===== config.mk =====
export PLATFORM = ihp-sg13g2
export DESIGN_NAME = self_test_sequencer
export DESIGN_NICKNAME = d
export VERILOG_FILES = /design/src/rtl/self_test_sequencer.sv
export SDC_FILE = /design/constraint.sdc
export NUM_CORES = 1
export LEC_CHECK = 0
export BUFFER_PORTS_ARGS = -buffer_cell sg13g2_buf_2
export CORE_UTILIZATION = 48
export CTS_CLUSTER_DIAMETER = 50
export CTS_CLUSTER_SIZE = 5
export DETAILED_ROUTE_END_ITERATION = 16
export GPL_ROUTABILITY_DRIVEN = 0
export PLACE_DENSITY = 0.82
export REMOVE_ABC_BUFFERS = 1
export SLEW_MARGIN = 20
export SYNTH_ARGS = -nofsm -noshare
export SYNTH_HDL_FRONTEND = slang
export SYNTH_SLANG_ARGS = --single-unit

===== constraint.sdc =====
create_clock -name div_8_clk -period 3.3 [get_ports div_8_clk]
set_input_delay 0.33 -clock div_8_clk [delete_from_list [all_inputs] [get_ports div_8_clk]]
set_output_delay 0.33 -clock div_8_clk [all_outputs]
set_load 0.02 [all_outputs]

===== src/rtl/self_test_sequencer.sv =====
// self_test_sequencer: word-rate controller sitting between the 8->32
// deserializer, the self_test sorter and the 32->8 serializer. In first-layer
// mode it frames packets (header + N payload words), loads the payload into
// self_test, starts the sort, waits with a timeout, then drains the results
// behind a status header. In forward mode it passes words straight through.

module self_test_sequencer #(
  parameter int         MAX_WORDS = 16,
  parameter logic [7:0] SYNC      = 8'hA5,
  parameter int         TIMEOUT   = 1024
) (
  input  logic        div_8_clk,
  input  logic        rst,
  input  logic        f_layer,
  input  logic [31:0] word_in,
  input  logic        sort_finish,
  input  logic [31:0] st_data_in,
  output logic        st_load,
  output logic        st_start,
  output logic        st_rd,
  output logic        tx_out,
  output logic [31:0] out_word,
  output logic        busy,
  output logic        err
);

  localparam int         TW         = (TIMEOUT > 1) ? $clog2(TIMEOUT) : 1;
  localparam logic [TW-1:0] TIMER_LAST = TW'(TIMEOUT - 1);
  localparam logic [7:0] MAX_N      = 8'(MAX_WORDS);

  typedef enum logic [2:0] {
    IDLE,
    LOAD,
    RUN,
    HDR,
    DRAIN
  } state_t;

  state_t        state;
  logic [7:0]    n_words;
  logic [7:0]    word_cnt;
  logic [TW-1:0] timer;
  logic          aborted;
  logic [1:0]    rst_pipe;
  logic          rst_hold;

  logic [7:0]    hdr_n;
  logic          is_sync;
  logic          hdr_ok;

  // Header decode of the incoming word; reserved bits [23:16] and [15:8] are ignored.
  assign hdr_n   = word_in[7:0];
  assign is_sync = (word_in[31:24] == SYNC);
  assign hdr_ok  = is_sync && (hdr_n != 8'd0) && (hdr_n <= MAX_N);

  // Strobes into self_test are decoded straight from state and counters so they
  // line up with the word currently on word_in / st_data_in.
  assign st_load  = (state == LOAD) && (word_cnt < n_words);
  assign st_start = (state == LOAD) && (word_cnt == n_words);
  assign st_rd    = (state == DRAIN) && !aborted;
  assign busy     = (state != IDLE);
  assign rst_hold = rst_pipe[1];

  // Reset release synchronizer: rst asserts everything at once, but the FSM is
  // kept cleared for two more word clocks so removal is aligned to div_8_clk.
  always_ff @(posedge div_8_clk or posedge rst) begin
    if (rst) begin
      rst_pipe <= 2'b11;
    end else begin
      rst_pipe <= {rst_pipe[0], 1'b0};
    end
  end

  // Packet sequencer with registered serializer outputs and sticky error flag.
  always_ff @(posedge div_8_clk or posedge rst) begin
    if (rst) begin
      state    <= IDLE;
      n_words  <= 8'd0;
      word_cnt <= 8'd0;
      timer    <= '0;
      aborted  <= 1'b0;
      err      <= 1'b0;
      tx_out   <= 1'b0;
      out_word <= 32'h0;
    end else if (rst_hold) begin
      state    <= IDLE;
      n_words  <= 8'd0;
      word_cnt <= 8'd0;
      timer    <= '0;
      aborted  <= 1'b0;
      err      <= 1'b0;
      tx_out   <= 1'b0;
      out_word <= 32'h0;
    end else begin
      tx_out   <= 1'b0;
      out_word <= 32'h0;
      case (state)
        IDLE: begin
          if (!f_layer) begin
            tx_out   <= 1'b1;
            out_word <= word_in;
          end else if (is_sync) begin
            if (hdr_ok) begin
              n_words  <= hdr_n;
              word_cnt <= 8'd0;
              aborted  <= 1'b0;
              err      <= 1'b0;
              state    <= LOAD;
            end else begin
              err <= 1'b1;
            end
          end
        end

        LOAD: begin
          if (word_cnt < n_words) begin
            word_cnt <= word_cnt + 8'd1;
          end else begin
            timer <= '0;
            state <= RUN;
          end
        end

        RUN: begin
          if (sort_finish) begin
            state <= HDR;
          end else if (timer == TIMER_LAST) begin
            err     <= 1'b1;
            aborted <= 1'b1;
            state   <= HDR;
          end else begin
            timer <= timer + TW'(1);
          end
        end

        HDR: begin
          tx_out   <= 1'b1;
          out_word <= {SYNC, 7'b0, err, 8'b0, n_words};
          word_cnt <= 8'd0;
          state    <= DRAIN;
        end

        DRAIN: begin
          tx_out   <= 1'b1;
          out_word <= aborted ? 32'h0 : st_data_in;
          if (word_cnt == n_words - 8'd1) begin
            state <= IDLE;
          end else begin
            word_cnt <= word_cnt + 8'd1;
          end
        end

        default: begin
          state <= IDLE;
        end
      endcase
    end
  end

endmodule


==> out/metrics.yaml <==
status:
  outcome: "finished with violations"
  violations: "max-fanout violations"
yosys:
  syn_area_per_cell_sq_um: 15.9
  synth-warning-count: 1
  postSynthCellCount: 399
  synth-seq-cells: 66
  yosys.cell_types.count: 35
  yosysSeqAreaShare_pct: 50.9
  syn_area_sq_um: 6360
route:
  vias_per_cell: 6.19
  drt_wl_total_um: 14100
  vias: 3367
  firstDrtPassIters: 4
  drc_errors: 0
  ant_nets: 0
  drtIter0Drc: 239
  wl_per_cell_um: 25.8
critical_path:
  critPathKind: "reg -> out"
  arrival_ns: 1.63
  worstSetupStartpointType: "register"
  path_max_fanout: 8
  worstSetupEndpointType: "primary output"
  critPathRequiredTime_ns: 2.97
placement:
  port_buffers: 105
  dp_hpwl_um: 11300
  placed_cells: 513
global_routing:
  grt_max_degree: 17
  antenna_found_initial: 0
  grt_pass1_wl_um: 21600
  global_route.usage.total_pct: 8.43
  grt_pass1_vias: 3273
  overflow: 0
finish:
  area_growth_pct: 22.2
  finalNonFillerCells: 544
  n_antenna_cell: 0
  utilization_pct: 59.7
  drive_above_1_share_pct: 23.7
  final_common_cell: "buf_2"
  final_cell_mix: "105 x buf_2, 66 x dfrbpq_1, 56 x inv_1"
  fin_nets: 600
clocking:
  cts_buffers: 17
  cts_resized: 0
  post-cts-setup-buffers: 0
  holdBufCountCts: 0
  cts_tree: "done"
  cts.clk_slew.worst_paths_ns: 0.03
  cts_num_sinks: 66
  htree_levels: 4
  clk_latency_ns: 0.33
  clockBufferDepth: 2
  cts-root-buf: "buf_4"
floorplanning:
  die_w_um: 150
  die_h_um: 150
  start_util_pct: 48.9
  dieArea_sq_um: 22500
  rows: 30
  nWellTaps: 0
  core_area_sq_um: 13000
  pin_count: 106
sta:
  setup_viol: 0
  finClkSkew_ns: 0.00528
  period_minus_slack_ns: 1.96
  finalCritPeriodShare_pct: 59.3
  relSlewSlack_pct: 81.1
  rsz0062_at_grt: "false"
  max_freq_mhz: 511
  hold_viol: 0
  worstMarginPinSlew_ns: 0.473
  hold_ws_ns: 0.171
  drv_fanout: 1
  drv_slew: 0
  tns_ns: 0
pwr:
  vdd_ir_drop_max_uv: 4350
  comb_power_share_pct: 6.5
  power.density_nw_per_um2: 238
  total_power_uw: 1850
  netSwitchingPower_uw: 314
  intPower_uw: 1530
  p_seq_share_pct: 60.4
  power.leakage_uw: 0.380
  clkPwrFrac_pct: 33.2
  switching_share_pct: 17.0
min_path:
  hp-class: "in -> reg"
run:
  cap_violations: 0
[cells in the mapped netlist]
cell type  number  area, sq um
nor2_1         29          210
a21oi_1        15          136
nor2b_2         2         25.4
nor3_2          1         16.3
nor2b_1        13          118
xnor2_1         7          102
nand3_1        14          127
nand4_1         5         54.4
o21ai_1        24          218
or3_1           1         12.7
a21o_1         10          127
buf_1           7         50.8
mux2_1          1         18.1
or2_1           3         27.2
nand3b_1        1         12.7
a22oi_1        44          477
and2_1         11         99.8
nor4_2          1         21.8
nand2b_1       17          154
a221oi_1        7          102
buf_4           5         72.6
nor4_1          4         43.5
dfrbpq_1       66         3230
buf_2           3         27.2
or4_1           1         14.5
inv_1          42          229
tiehi           1         7.26
and4_1          2         29.0
mux2_2          1         20.0
a21oi_2         1         14.5
or3_2           1         14.5
buf_8           2         47.2
xor2_1          9          131
nand2_1        41          298
nor3_1          7         63.5
[final timing paths]
check,start,end,slack (ns),cells after the start
setup / recovery,n_words[2],st_load,1.34,6
hold / removal,word_in[16],out_word[16],0.17,3
setup reg to reg,n_words[2],word_cnt[7],1.53,7
hold reg to reg,rst_pipe[0],rst_pipe[1],0.20,0
max in group asynchronous,rst,timer[9],2.23,5
min in group asynchronous,rst,out_word[12],0.32,2
[per-layer routing]
layer   GRT usage, %  wire length [um]  vias up
Metal1             -                 -     1707
Metal2          21.5              6950     1550
Metal3          12.8              6480      110
Metal4         0.471               629        0
Metal5             0                 0        -
[kinds of logic (layout without fill, tap and decap cells)]
| kind of cell | Yosys count | in the layout | synth area share, % |
|---|---|---|---|
| buffers and inverters | 59 | 204 | 6.71 |
| DFF | 66 | 66 | 50.9 |
| and+or+nand+nor | 154 | 154 | 21.1 |
| xor gates and xnor gates | 16 | 16 | 3.65 |
| muxes | 2 | 2 | 0.600 |
| AOI/OAI and AO/OA | 101 | 101 | 16.9 |
| other | 1 | 1 | 0.114 |
[state kept, by name, indices dropped and copies added, names as in the netlist]
name	count
err	1
timer	10
out_word	32
aborted	1
tx_out	1
word_cnt	8
n_words	8
state	3
rst_pipe	2
[worst max-delay path: stages (launching register included)]
cell and delay, ns:
dfrbpq_1 0.28, nand2b_1 0.12, a221oi_1 0.28, a221oi_1 0.15, or3_2 0.22, nor2b_1 0.11
buf_2 0.13
[stage by stage]
step	worst slack (ns)	instance area, sq um
floorplan	1.61	6160
global placement	1.50	7300
detailed placement	1.36	7300
CTS	1.36	7770
global route	1.21	7770
finish	1.34	7770
[power by group through the flow]
stage          sequential, uW  combinational, uW  clock (uW)
2_1_floorplan            1140               47.2           0
3_3_place_gp             1130                115           0
3_5_place_dp             1130                118           0
4_1_cts                  1120                119         621
5_1_grt                  1120                130         658
6_report                 1120                120         613
[layout make-up]
cell class | count | area, sq um
Tie cell | 1 | 7.26
Sequential cell | 66 | 3230
Clock buffer | 17 | 392
Clock inverter | 14 | 76.2
Timing Repair Buffer | 131 | 1140
Fill cell | 652 | 5240
Multi-Input combinational cell | 273 | 2690
Inverter | 42 | 229
(Power assumes the default switching activity.)
